### config.mk
export PLATFORM = asap7
export DESIGN_NAME = jpeg_strip_scheduler
export DESIGN_NICKNAME = d
export VERILOG_FILES = /design/src/rtl/jfpjc_pkg.sv /design/src/rtl/pixel_skid_buffer.sv /design/src/rtl/jpeg_strip_scheduler.sv
export SDC_FILE = /design/constraint.sdc
export NUM_CORES = 1
export LEC_CHECK = 0
export BUFFER_PORTS_ARGS = -buffer_cell BUFx3_ASAP7_75t_R
export CORE_MARGIN = 1.5
export CORE_UTILIZATION = 40
export CORNER = WC
export DETAILED_ROUTE_END_ITERATION = 16
export MAX_ROUTING_LAYER = M5
export PLACE_DENSITY = 0.6
export REMOVE_ABC_BUFFERS = 1
export SYNTH_ARGS = -nofsm -noshare
export SYNTH_HDL_FRONTEND = slang
export SYNTH_SLANG_ARGS = --single-unit
### constraint.sdc
# times in ps, capacitances in fF
create_clock -name clock -period 910 [get_ports clock]
set_input_delay 182 -clock clock [delete_from_list [all_inputs] [get_ports clock]]
set_output_delay 182 -clock clock [all_outputs]
set_load 5 [all_outputs]
### src/rtl/jfpjc_pkg.sv
// Shared constants, FSM state type and EBR address packing for the strip scheduler.
package jfpjc_pkg;

    localparam int PIXELS_PER_BLOCK = 64;
    localparam int STRIP_PIXELS     = 2560;

    typedef enum logic [1:0] {
        ST_IDLE   = 2'd0,
        ST_STREAM = 2'd1,
        ST_DRAIN  = 2'd2
    } sched_state_t;

    // row*64 + blk*8 + col, built by concatenation so no adder is needed.
    function automatic logic [8:0] pack_addr(input logic [2:0] row,
                                             input logic [2:0] blk,
                                             input logic [2:0] col);
        return {row, blk, col};
    endfunction

endpackage

### src/rtl/pixel_skid_buffer.sv
// Two-entry FIFO between the EBR read pipeline and the pixel stream; space_avail
// already accounts for the read whose data lands in the buffer on the next edge.
module pixel_skid_buffer #(
    parameter int WIDTH = 10
) (
    input  logic             clock,
    input  logic             nreset,
    input  logic             in_valid,
    input  logic [WIDTH-1:0] in_data,
    output logic             out_valid,
    output logic [WIDTH-1:0] out_data,
    input  logic             out_ready,
    output logic             space_avail
);

    logic [WIDTH-1:0] mem_q [2];
    logic [WIDTH-1:0] mem_d [2];
    logic [1:0]       count_q, count_d;
    logic             wr_ptr_q, wr_ptr_d;
    logic             rd_ptr_q, rd_ptr_d;
    logic             push, pop;

    assign out_valid = (count_q != 2'd0);
    assign out_data  = mem_q[rd_ptr_q];
    assign push      = in_valid;
    assign pop       = out_valid && out_ready;

    always_comb begin
        count_d  = count_q + {1'b0, push} - {1'b0, pop};
        wr_ptr_d = wr_ptr_q ^ push;
        rd_ptr_d = rd_ptr_q ^ pop;
        mem_d    = mem_q;
        if (push) begin
            mem_d[wr_ptr_q] = in_data;
        end
    end

    // A read issued now is pushed one edge after the next, so room must exist after this edge.
    assign space_avail = (count_d < 2'd2);

    always_ff @(posedge clock) begin
        if (!nreset) begin
            count_q  <= 2'd0;
            wr_ptr_q <= 1'b0;
            rd_ptr_q <= 1'b0;
        end else begin
            count_q  <= count_d;
            wr_ptr_q <= wr_ptr_d;
            rd_ptr_q <= rd_ptr_d;
        end
    end

    generate
        for (genvar gi = 0; gi < 2; gi++) begin : g_entry
            always_ff @(posedge clock) begin
                if (!nreset) begin
                    mem_q[gi] <= '0;
                end else begin
                    mem_q[gi] <= mem_d[gi];
                end
            end
        end
    endgenerate

endmodule

### src/rtl/jpeg_strip_scheduler.sv
// Ping-pong strip buffer controller: swaps banks on strip_done and streams the
// finished bank out as 8x8 blocks, counting strips that arrive while busy.
module jpeg_strip_scheduler
    import jfpjc_pkg::*;
#(
    parameter int NUM_EBRS       = 5,
    parameter int BLOCKS_PER_EBR = 8,
    parameter int ADDR_WIDTH     = 9
) (
    input  logic                  clock,
    input  logic                  nreset,
    input  logic                  strip_done,
    output logic                  frontbuffer_select,
    output logic [2:0]            ebr_read_select,
    output logic [ADDR_WIDTH-1:0] ebr_raddr,
    output logic                  ebr_rclken,
    input  logic [7:0]            ebr_rdata,
    output logic [7:0]            pix_data,
    output logic                  pix_valid,
    input  logic                  pix_ready,
    output logic                  block_start,
    output logic                  strip_last,
    output logic                  busy,
    output logic                  overrun,
    output logic [7:0]            dropped_strips
);

    localparam logic [2:0] E_LAST = 3'(NUM_EBRS - 1);
    localparam logic [2:0] B_LAST = 3'(BLOCKS_PER_EBR - 1);

    sched_state_t state_q, state_d;
    logic         strip_done_q;
    logic         fb_q, fb_d;
    logic [2:0]   e_q, e_d, b_q, b_d, r_q, r_d, k_q, k_d;
    logic         rd_valid_q, rd_valid_d;
    logic [1:0]   rd_meta_q, rd_meta_d;
    logic         overrun_q, overrun_d;
    logic [7:0]   dropped_q, dropped_d;
    logic         space_avail, issue, last_addr, last_xfer, start, drop;
    logic [9:0]   skid_out;

    assign issue     = (state_q == ST_STREAM) && space_avail;
    assign last_addr = (e_q == E_LAST) && (b_q == B_LAST) && (r_q == 3'd7) && (k_q == 3'd7);
    assign last_xfer = pix_valid && pix_ready && strip_last;

    always_comb begin
        state_d   = state_q;
        fb_d      = fb_q;
        e_d       = e_q;
        b_d       = b_q;
        r_d       = r_q;
        k_d       = k_q;
        overrun_d = overrun_q;
        dropped_d = dropped_q;
        start     = 1'b0;
        drop      = 1'b0;

        // Loop nest e > b > r > k; advances only on an issued read.
        if (issue) begin
            k_d = k_q + 3'd1;
            if (k_q == 3'd7) begin
                r_d = r_q + 3'd1;
                if (r_q == 3'd7) begin
                    b_d = (b_q == B_LAST) ? 3'd0 : b_q + 3'd1;
                    if (b_q == B_LAST) begin
                        e_d = e_q + 3'd1;
                    end
                end
            end
        end

        unique case (state_q)
            ST_IDLE: begin
                start = strip_done_q;
            end
            ST_STREAM: begin
                if (issue && last_addr) begin
                    state_d = ST_DRAIN;
                end
                drop = strip_done_q;
            end
            ST_DRAIN: begin
                if (last_xfer) begin
                    state_d = ST_IDLE;
                    start   = strip_done_q;
                end else begin
                    drop = strip_done_q;
                end
            end
            default: state_d = ST_IDLE;
        endcase

        if (start) begin
            state_d = ST_STREAM;
            fb_d    = ~fb_q;
            e_d     = 3'd0;
            b_d     = 3'd0;
            r_d     = 3'd0;
            k_d     = 3'd0;
        end

        // The ingester keeps overwriting the same fill bank for a dropped strip.
        if (drop) begin
            overrun_d = 1'b1;
            if (dropped_q != 8'hFF) begin
                dropped_d = dropped_q + 8'd1;
            end
        end

        rd_valid_d = issue;
        rd_meta_d  = {issue && (r_q == 3'd0) && (k_q == 3'd0), issue && last_addr};
    end

    always_ff @(posedge clock) begin
        if (!nreset) begin
            state_q      <= ST_IDLE;
            strip_done_q <= 1'b0;
            fb_q         <= 1'b0;
            e_q          <= 3'd0;
            b_q          <= 3'd0;
            r_q          <= 3'd0;
            k_q          <= 3'd0;
            rd_valid_q   <= 1'b0;
            rd_meta_q    <= 2'b00;
            overrun_q    <= 1'b0;
            dropped_q    <= 8'd0;
        end else begin
            state_q      <= state_d;
            strip_done_q <= strip_done;
            fb_q         <= fb_d;
            e_q          <= e_d;
            b_q          <= b_d;
            r_q          <= r_d;
            k_q          <= k_d;
            rd_valid_q   <= rd_valid_d;
            rd_meta_q    <= rd_meta_d;
            overrun_q    <= overrun_d;
            dropped_q    <= dropped_d;
        end
    end

    pixel_skid_buffer #(
        .WIDTH(10)
    ) u_skid (
        .clock      (clock),
        .nreset     (nreset),
        .in_valid   (rd_valid_q),
        .in_data    ({rd_meta_q, ebr_rdata}),
        .out_valid  (pix_valid),
        .out_data   (skid_out),
        .out_ready  (pix_ready),
        .space_avail(space_avail)
    );

    assign frontbuffer_select = fb_q;
    assign ebr_read_select    = e_q;
    assign ebr_raddr          = ADDR_WIDTH'(pack_addr(r_q, b_q, k_q));
    assign ebr_rclken         = issue;
    assign pix_data           = skid_out[7:0];
    assign block_start        = pix_valid && skid_out[9];
    assign strip_last         = pix_valid && skid_out[8];
    assign busy               = (state_q != ST_IDLE);
    assign overrun            = overrun_q;
    assign dropped_strips     = dropped_q;

endmodule

* Word level (Yosys, flattened, before mapping) *
Index checks and enable logic that the tools add are counted.

storage, ports and cells
  register bits = 52
  input port bits = 12
  output and inout bits = 35
  word-level logic and storage cells = 86

cells by class
  $add $sub $neg = 7
  order comparisons = 4
  equal/unequal tests = 12
  multiplexer cells = 15
  bitwise operators = 7
  reductions and logical operators = 24

operators with widths
  cell                                                            number
  10-bit two-way mux                                              4
  20-bit bitwise mux                                              1
  3-bit by 1-bit adder with 3-bit output (second input constant)  4
  3-bit == test (second input constant)                           4
  1-bit logical AND                                               12
  10-bit demux with 1-bit select                                  1
  3-bit AND reduction                                             3
  8-bit by 1-bit adder with 8-bit output (second input constant)  1
  8-bit != test (second input constant)                           1
  3-bit zero test                                                 2
  2-bit != test (second input constant)                           3
  3-bit != test (second input constant)                           2
  2-bit case mux with 3 select lines                              1
  2-bit greater-or-equal comparator (second input constant)       2
  2-bit two-way mux                                               2
  1-bit inverter with 2-bit output                                2
  1-bit case mux with 2 select lines                              2
  2-bit AND reduction                                             2
  4-bit AND reduction                                             1
  2-bit nonzero test                                              2
  1-bit two-way mux                                               3
  3-bit two-way mux                                               1
  1-bit inverter                                                  3
  2-bit by 1-bit adder with 2-bit output                          1
  8 further kinds                                                 9

* Depth between registers and ports, before layout *
Gate-level depths: netlist of run 1.

  depth after elaboration = 10
  gate-level depth with buffers = 9
  gate-level depth less buffers = 5

* Cells and area by module *
From an unflattened synthesis of run 1, not the netlist that was laid out.

unflattened totals
  cell total of the unflattened synthesis = 316
  area, all modules = 40.095 µm²

modules (own cells, without submodules)
  module                instances  cells an instance  area each (µm²)  sequential area each (µm²)
  jpeg_strip_scheduler  1          171                21.287           8.165
  pixel_skid_buffer     1          145                18.808           6.998

* Worst setup path before layout of run 1 *
OpenSTA, ideal clock, no wires.

  kind = input -> output
  start point = in pix_ready
  end point = out ebr_rclken
  arrival = 404.4 ps
  data required time = 728.0 ps
  setup slack = 323.6 ps
  stages on the path = 5
  buffers on the path = 2
  cell sequence = BUFx6f OR4x1 OA211x2 BUFx6f NOR2x1

on the way
  longest elaborated chain between the ends = 4

RTL lines
  element                                      RTL line                    text
  start: declaration                           jpeg_strip_scheduler.sv:20  input logic pix_ready,
  1-bit logical AND                            pixel_skid_buffer.sv:26     assign pop = out_valid && out_ready;
  2-bit by 1-bit subtractor with 2-bit output  pixel_skid_buffer.sv:29     count_d = count_q + {1'b0, push} - {1'b0, pop};
  2-bit < comparator                           pixel_skid_buffer.sv:39     assign space_avail = (count_d < 2'd2);
  1-bit logical AND                            jpeg_strip_scheduler.sv:42  assign issue = (state_q == ST_STREAM) && space_avail;
  end: declaration                             jpeg_strip_scheduler.sv:16  output logic ebr_rclken,

Every way passes these cells.

* Worst setup path after layout of run 1 *
Ends and elaborated chain as after synthesis.

==> impl_metrics.tcl, run 1 <==
set metrics [dict create \
    slew_headroom_pct 16.6 \
    wl_m3_um 269 \
    fin_tns_setup_ps 0 \
    die_h_um 12.8 \
    place_area_um2 41.1 \
    ys_types 30 \
    dr.first_iter.drc_count 41 \
    gr-total-overflow 0 \
    cts_tree "built" \
    wl_per_cell_um 1.59 \
    critPathMaxFanout 10 \
    htree_levels 2 \
    yosysTopAreaCell "DFFHQNx1" \
    syn_avg_cell_area_um2 0.125 \
    cp.arrival_ps 440 \
    worstMarginPinSlew_ps 267 \
    drv_cap 0 \
    drc 0 \
    rsz0062_at_grt "false" \
    core_area_um2 92.4 \
    leakagePower_nw 604 \
    vias 2396 \
    start_kind "input port" \
    cts_hold_buf 0 \
    post-route-min-period_ps 622 \
    n_fill_cell 500 \
    synth_top_area_share_pct 39.5 \
    drive_gt1_share_pct 39.6 \
    area_growth_syn_to_layout_pct 8.58 \
    final_cell_area_um2 41.7 \
    insertion_delay_ps 84 \
    crit_required_ps 728 \
    io_pins 47 \
    synth_area_um2 38.4 \
    setup_violations 0 \
    final.setup_skew_ps 9.21 \
    netlist_top_cells_area "DFFHQNx1 39%, NAND2x1 8.4%, OA211x2 7.9%" \
    place_congestion 0.542 \
    clockBufferDepth 2 \
    finalCritPeriodShare_pct 68.3 \
    fp.dieW_um 12.8 \
    finalHoldViolCount 0 \
    cts_num_sinks 52 \
    grtUsageTotal_pct 6.12 \
    yosys_register_bits 52 \
    place.detailed.hpwl_um 459 \
    rows 35 \
    start_util_pct 41.6 \
    outcome "finished clean" \
    wirelength_um 623 \
    power_density_nw_per_um2 2200 \
    path_clk_slew_ps 67 \
    cts_root_buf "BUFx2" \
    cts_buffers 5 \
    maxSlewViolCount 0 \
    m4_length_um 55 \
    grt_pass1_wl_um 1030 \
    io_buffer_count 46 \
    criticalPathCategory "input port to output port" \
    diodes 0 \
    yosysSeqAreaShare_pct 39.5 \
    min_path_type "flip-flop to flip-flop" \
    dieArea_um2 164 \
    post_drt_via_cell_ratio 6.13 \
    cp-end-kind "output port" \
    wirelength_m2_um 282 \
    post_cts_resized 0 \
    fmax_mhz 1610 \
    synthesis.instances 307 \
    ir_worst_vdd_mv 0.791 \
    detail-route-antenna-nets 0 \
    final_nets 332 \
    grt_max_degree 37 \
    cts_setup_buffers 0 \
    drt-pass1-iter-count 4 \
    synth_warnings 1 \
    grt_pass1_vias 2307 \
]
## synthesized netlist by cell type
master,number
INVx1,44
AND2x2,14
AND4x1,2
OA211x2,26
BUFx8,1
AOI21x1,5
OR5x1,2
OR3x1,10
OR5x2,2
NOR2x1,3
XOR2x2,2
OA31x2,1
BUFx6f,5
BUFx3,1
NAND2x1,37
AND2x4,1
AND3x1,11
BUFx2,34
OA21x2,12
AO21x1,5
OR2x2,5
OR4x1,9
AO32x1,1
OA221x2,1
XNOR2x2,5
AOI211x1,2
OR4x2,3
DFFHQNx1,52
OAI21x1,9
XNOR2x1,2
## area by class of cell
type	instances	area [µm²]	share of cell area, %
multi-input cells	170	17.8	42.8
flip-flops and latches	52	15.2	36.4
repair buffers	47	4.10	9.83
well taps	70	2.04	4.90
inverters	44	1.92	4.62
clock buffers	8	0.627	1.50
## worst paths after layout
| kind | from | to | slack (ps) | cells after the start |
|---|---|---|---|---|
| min | overrun | overrun | 79 | 1 |
| max reg2reg | rd_valid_q | ebr_read_select[1] | 445 | 5 |
| max | pix_ready | ebr_rclken | 288 | 5 |
| min reg2reg | overrun | overrun | 79 | 1 |
## through the flow
stage | hold WS [ps] | std cells | util [%] | total power [mW] | setup slack [ps]
floorplan | 76.6 | 266 | - | 0.0666 | 361
global placement | 79.6 | 383 | 44.5 | 0.0707 | 293
detailed placement | 80.8 | 383 | 44.5 | 0.0707 | 289
CTS | 79.4 | 391 | 45.1 | 0.0922 | 283
global route | 82.2 | 391 | 45.1 | 0.0945 | 264
finish | 79.0 | 391 | 45.1 | 0.0917 | 288
## power breakdown
| part | internal, mW | leakage, nW | total (mW) | switching [mW] |
|---|---|---|---|---|
| logic | 0.00568 | 462 | 0.0123 | 0.00617 |
| clock network | 0.00764 | 8.49 | 0.0233 | 0.0156 |
| registers | 0.0548 | 133 | 0.0561 | 0.00118 |
## metal layers
metal	GRT usage, %	part of all wire (%)
M2	11.7	45
M3	8.15	43
M4	2.01	8.8
M5	1.32	2.6
M6	-	0
M7	-	0
## cell families (layout without fill, tap and decap cells)
family,count (synthesis),after routing,synth area share (%)
AOI/OAI and AO/OA,62,62,18.9
DFF,52,52,39.5
and+or+nand+nor,99,99,23.7
buffers and inverters,85,99,14.1
xor gates and xnor gates,9,9,3.84
## flip-flops by register name (all words and copies together) (netlist names)
register / cells
u_skid.mem_q: 20
dropped_strips: 8
b_q: 3
ebr_read_select: 3
k_q: 3
r_q: 3
rd_meta_q: 2
state_q: 2
u_skid.count_q: 2
frontbuffer_select: 1
overrun: 1
rd_valid_q: 1
strip_done_q: 1
u_skid.rd_ptr_q: 1
u_skid.wr_ptr_q: 1
## worst max-delay path, cell delays in order
cell,delay (ps)
BUFx3,36
OR4x1,59
OA211x2,77
NOR2x1,38
BUFx3,46
## cell usage in the layout (no fill, tap or decap)
cell type	count
BUFx3	46
XNOR2x1	2
OR5x1	2
OA211x2	26
INVx1	44
OR2x2	5
AND3x1	11
BUFx4f	1
NAND2x1	37
AO21x1	5
DFFHQNx1	52
OA21x2	12
XOR2x2	2
XNOR2x2	5
AOI211x1	2
AND2x2	14
OR4x1	9
AND2x4	1
BUFx2	8
AOI21x1	5
OA31x2	1
OR4x2	3
NOR2x1	3
AO32x1	1
OAI21x1	9
OR3x1	10
OR5x2	2
AND4x1	2
OA221x2	1
No activity file was read; power rests on OpenSTA's default activity.
==> run 2, diff against run 1 <==
clock period = 607 ps   (was 910 ps; I/O delays follow)
==> run 2 against run 1 <==
  * First-iteration DRC count grew 78%
  * Die area is the same
  * Utilization grew 0.49 points
  * Sequential share of layout area shrank 0.39 points
  * Setup slack lost 240 ps
  * Cell area grew 1.1%
  * Routed wire length grew 0.80%
  * Global-route usage is essentially flat
  * Final cell count is the same
==> impl_metrics.tcl, run 2 (same netlist as run 1, synthesis figures left out) <==
set metrics [dict create \
    insertion_delay_ps 87 \
    worstMarginPinSlew_ps 267 \
    m4_length_um 56 \
    diodes 0 \
    setup_violations 0 \
    clockBufferDepth 2 \
    cts_num_sinks 52 \
    grt_pass1_vias 2266 \
    grt_pass1_wl_um 1030 \
    fin_util_pct 45.6 \
    cp.arrival_ps 441 \
    r2r_slack_ps 135 \
    finalCritPeriodShare_pct 92.7 \
    cts_buffers 5 \
    fin_ws_ps 44.2 \
    vias 2405 \
    post_drt_via_cell_ratio 6.15 \
    outcome "finished clean" \
    wl_m3_um 269 \
    slew_headroom_pct 16.5 \
    cts_setup_buffers 0 \
    critPathMaxFanout 14 \
    dp_worst_setup_slack_ps 102 \
    path_clk_slew_ps 76 \
    final_cell_mix "52 x DFFHQNx1, 46 x BUFx3, 44 x INVx1" \
    gr-total-overflow 0 \
    cp-end-kind "output port" \
    largest_register_ffs 20 \
    final.setup_skew_ps 9.27 \
    multi_input_area_um2 17.8 \
    seq_area_um2 15.2 \
    hold_path_end "strip_done_q" \
    wirelength_m2_um 281 \
    drive_gt1_share_pct 39.6 \
    die_h_um 12.8 \
    criticalPathCategory "flip-flop to output port" \
    crit_required_ps 486 \
    drc 0 \
    r2r_cells 5 \
    final_cell_count_no_fill 391 \
    start_kind "flip-flop" \
    cts_root_buf "BUFx2" \
    wl_per_cell_um 1.61 \
    final_nets 332 \
    place.detailed.hpwl_um 452 \
    wirelength_um 628 \
    fmax_mhz 1780 \
    post-route-min-period_ps 563 \
    rsz0062_at_grt "false" \
    ir_worst_vdd_mv 1.27 \
    min_path_cells 2 \
    maxSlewViolCount 0 \
    place_area_um2 41.1 \
    rows 35 \
    finalHoldViolCount 0 \
    grtUsageTotal_pct 6.16 \
    reg2reg_to "ebr_read_select[1]" \
    dieArea_um2 164 \
    grt_max_degree 37 \
    io_pins 47 \
    cts_hold_buf 0 \
    min_from "strip_done" \
    total_power_mw 0.154 \
    n_fill_cell 499 \
    fp.dieW_um 12.8 \
    dp_cells 383 \
    min_path_type "input port to flip-flop" \
    post_cts_resized 0 \
    drt-pass1-iter-count 3 \
    place_congestion 0.545 \
    start_util_pct 41.6 \
    mostFrequentLayoutCell "DFFHQNx1" \
    cts_tree "built" \
    final_cell_area_um2 42.1 \
    power_density_nw_per_um2 3650 \
    htree_levels 2 \
    drv_cap 0 \
    core_area_um2 92.4 \
    dr.first_iter.drc_count 73 \
    r2r-start "rd_valid_q" \
    leakagePower_nw 615 \
    area_growth_syn_to_layout_pct 9.76 \
    regMostFlops "u_skid.mem_q" \
    io_buffer_count 46 \
    hold_ws_ps 48.5 \
    fin_tns_setup_ps 0 \
    detail-route-antenna-nets 0 \
]
[run 2: changes by cell type in the layout (fill, tap and decap cells not counted), sizes merged]
cell | before | now
BUF | 55 | 54
INV | 44 | 45
[run 2: worst max-delay path by stage]
stage | from | to | slack [ps] | cells after the start
final | u_skid.rd_ptr_q | block_start | 44 | 4
after floorplan | u_skid.rd_ptr_q | dropped_strips[6] | 137 | 5
after CTS | u_skid.rd_ptr_q | block_start | 36 | 4
after global routing | u_skid.rd_ptr_q | block_start | 19 | 4
after detailed placement | pix_ready | ebr_read_select[1] | 102 | 6
after global placement | pix_ready | ebr_read_select[1] | 105 | 6
[run 2: worst max-delay path, cell delays in order, from the launching register on]
cell and delay, ps:
DFFHQNx1 146, BUFx2 90, NAND2x1 22, OA211x2 57, BUFx3 38
[run 2: area by class of cell]
cell class                      instances  area share [%]
Multi-Input combinational cell        170            42.3
Sequential cell                        52            36.0
Timing Repair Buffer                   47            9.72
Tap cell                               70            4.84
Inverter                               44            4.57
Clock buffer                            7            2.39
Clock inverter                          1           0.173
[run 2: routing by layer]
layer  share of wire (%)  track usage, %  vias up
M1                     -               -     1013
M5                   3.2            1.54        0
M3                    43            8.21       86
M7                     0               -        -
M6                     0               -        0
M4                   8.9            2.32       22
M2                    45            11.3     1284
[run 2: where the power goes]
| part | internal [mW] | total, mW | switching (mW) | leakage [nW] |
|---|---|---|---|---|
| logic | 0.00852 | 0.0182 | 0.00922 | 462 |
| clock network | 0.0257 | 0.0516 | 0.0259 | 19.9 |
| registers | 0.0822 | 0.0841 | 0.00178 | 133 |
==> run 3, diff against run 2 <==
--- a/config.mk
+++ b/config.mk
@@ -14,5 +14,7 @@
 export PLACE_DENSITY = 0.6
 export REMOVE_ABC_BUFFERS = 1
+export SETUP_SLACK_MARGIN = 50.0
 export SYNTH_ARGS = -nofsm -noshare
 export SYNTH_HDL_FRONTEND = slang
 export SYNTH_SLANG_ARGS = --single-unit
+export TNS_END_PERCENT = 50
==> constraint.sdc (replaced) <==
# times in ps, capacitances in fF
create_clock -name clock -period 607 [get_ports clock]
set_input_delay 60.7 -clock clock [delete_from_list [all_inputs] [get_ports clock]]
set_output_delay 60.7 -clock clock [all_outputs]
set_load 5 [all_outputs]
==> run 3 against run 2 <==
  * Count of clock-buffer cells in the layout unchanged
  * Hold slack worse by 39 ps
  * First-iteration DRC count is 29% lower
  * Cell area is 1.4% higher
  * Register-to-register slack improved by 5 ps
==> impl_metrics.tcl, run 3 (same netlist as run 1, synthesis figures left out) <==
set metrics [dict create \
    outcome "finished clean" \
    n_fill_cell 509 \
    post_drt_via_cell_ratio 6.18 \
    path_clk_slew_ps 72 \
    min_path_type "input port to flip-flop" \
    leakagePower_nw 623 \
    cts_num_sinks 52 \
    swShare_pct 23.9 \
    final_cell_count_no_fill 399 \
    drt-pass1-iter-count 3 \
    final.setup_skew_ps 12.0 \
    final_nets 340 \
    ir_worst_vdd_mv 1.04 \
    worstMarginPinSlew_ps 267 \
    r2r_slack_ps 140 \
    cp.arrival_ps 434 \
    cts_root_buf "BUFx2" \
    pwr-share-clk_pct 33.3 \
    wirelength_um 631 \
    seq_area_um2 15.2 \
    r2r-start "rd_valid_q" \
    finalHoldViolCount 0 \
    crit_required_ps 546 \
    multi_input_area_um2 17.8 \
    insertion_delay_ps 89 \
    largest_register_ffs 20 \
    rows 35 \
    grt_max_degree 37 \
    m4_usage_pct 2.01 \
    fin_tns_setup_ps 0 \
    min_path_cells 2 \
    drv_cap 0 \
    slew_headroom_pct 16.6 \
    clockBufferDepth 2 \
    cp-end-kind "output port" \
    cts_buffers 5 \
    hold_ws_ps 9.74 \
    power_frac_seq_pct 54.4 \
    io_pins 47 \
    cts_hold_buf 1 \
    gr-total-overflow 0 \
    place_congestion 0.538 \
    post-route-min-period_ps 494 \
    vias 2464 \
    use_m2_pct 11.1 \
    rsz0062_at_grt "false" \
    grt_pass1_wl_um 1020 \
    hold_path_end "u_skid.mem_q[12]" \
    criticalPathCategory "flip-flop to output port" \
    start_kind "flip-flop" \
    wl_per_cell_um 1.58 \
    comb_power_share_pct 12.3 \
    grt_busiest_layer "M2" \
    regMostFlops "u_skid.mem_q" \
    post_cts_resized 0 \
    diodes 0 \
    maxSlewViolCount 0 \
    place.detailed.hpwl_um 454 \
    fp.dieW_um 12.8 \
    dr.first_iter.drc_count 52 \
    fmax_mhz 2020 \
    reg2reg_to "ebr_read_select[1]" \
    drc 0 \
    dp_cells 383 \
    min_from "ebr_rdata[2]" \
    critPathMaxFanout 10 \
    p_int_mw 0.117 \
    area_growth_syn_to_layout_pct 11.3 \
    r2r_cells 5 \
    setup_violations 0 \
    finalCritPeriodShare_pct 81.4 \
    io_buffer_count 46 \
    grt_pass1_vias 2336 \
    grt_use_m3_pct 8.62 \
    cts_tree "built" \
    p_switching_mw 0.0369 \
    core_area_um2 92.4 \
    fin_util_pct 46.3 \
    start_util_pct 41.6 \
    cts_setup_buffers 0 \
    die_h_um 12.8 \
    dieArea_um2 164 \
    mostFrequentLayoutCell "DFFHQNx1" \
    grtUsageTotal_pct 6.09 \
    drive_gt1_share_pct 41.0 \
    power_density_nw_per_um2 3610 \
    total_power_mw 0.154 \
    detail-route-antenna-nets 0 \
    final_cell_mix "52 x DFFHQNx1, 46 x BUFx3, 44 x INVx1" \
    htree_levels 2 \
]
## run 3: cell count changes in the layout (fill, tap and decap cells not counted)
| cell | delta |
|---|---|
| BUFx2 | +8 |
## run 3: stage by stage
step | instance area [µm²] | setup WS (ps)
floorplan | 34.9 | 137
global placement | 41.1 | 157
detailed placement | 41.1 | 155
CTS | 42.2 | 109
global route | 42.7 | 92.1
finish | 42.7 | 113
## run 3: worst max-delay path by stage
| stage | from | end | slack (ps) |
|---|---|---|---|
| after floorplan | u_skid.rd_ptr_q | dropped_strips[6] | 137 |
| after global placement | rd_valid_q | ebr_read_select[1] | 157 |
| after detailed placement | rd_valid_q | ebr_read_select[1] | 155 |
| after CTS | rd_valid_q | ebr_rclken | 109 |
| after global routing | rd_valid_q | ebr_rclken | 92 |
| final | rd_valid_q | ebr_rclken | 113 |
## run 3: worst max-delay path, stage by stage (launching register included)
cell and delay [ps]:
DFFHQNx1 124, OR4x1 65, OA211x2 76, NOR2x1 37, BUFx3 45
## run 3: layout make-up
| cell class | count | share of cell area (%) |
|---|---|---|
| inverter | 44 | 4.51 |
| tap | 70 | 4.78 |
| multi-input combinational | 170 | 41.7 |
| sequential | 52 | 35.5 |
| clock buffer | 7 | 2.35 |
| timing repair buffer | 55 | 11.0 |
| clock inverter | 1 | 0.171 |
## run 3: per-layer routing
layer,part of all wire (%),up-vias,wire length (µm)
M2,46,1308,290
M7,0,-,0
M6,0,0,0
M4,7.8,20,49
M3,43,107,273
M5,2.9,0,18
M1,-,1029,-
## run 3: power by group through the flow
| stage | Clock (mW) | Sequential [mW] | Combinational [mW] |
|---|---|---|---|
| after detailed placement | 0 | 0.0873 | 0.0184 |
| after floorplan | 0 | 0.0874 | 0.0123 |
| after global routing | 0.0543 | 0.0842 | 0.0199 |
| after global placement | 0 | 0.0873 | 0.0184 |
| final | 0.0514 | 0.0840 | 0.0190 |
| after CTS | 0.0519 | 0.0840 | 0.0186 |
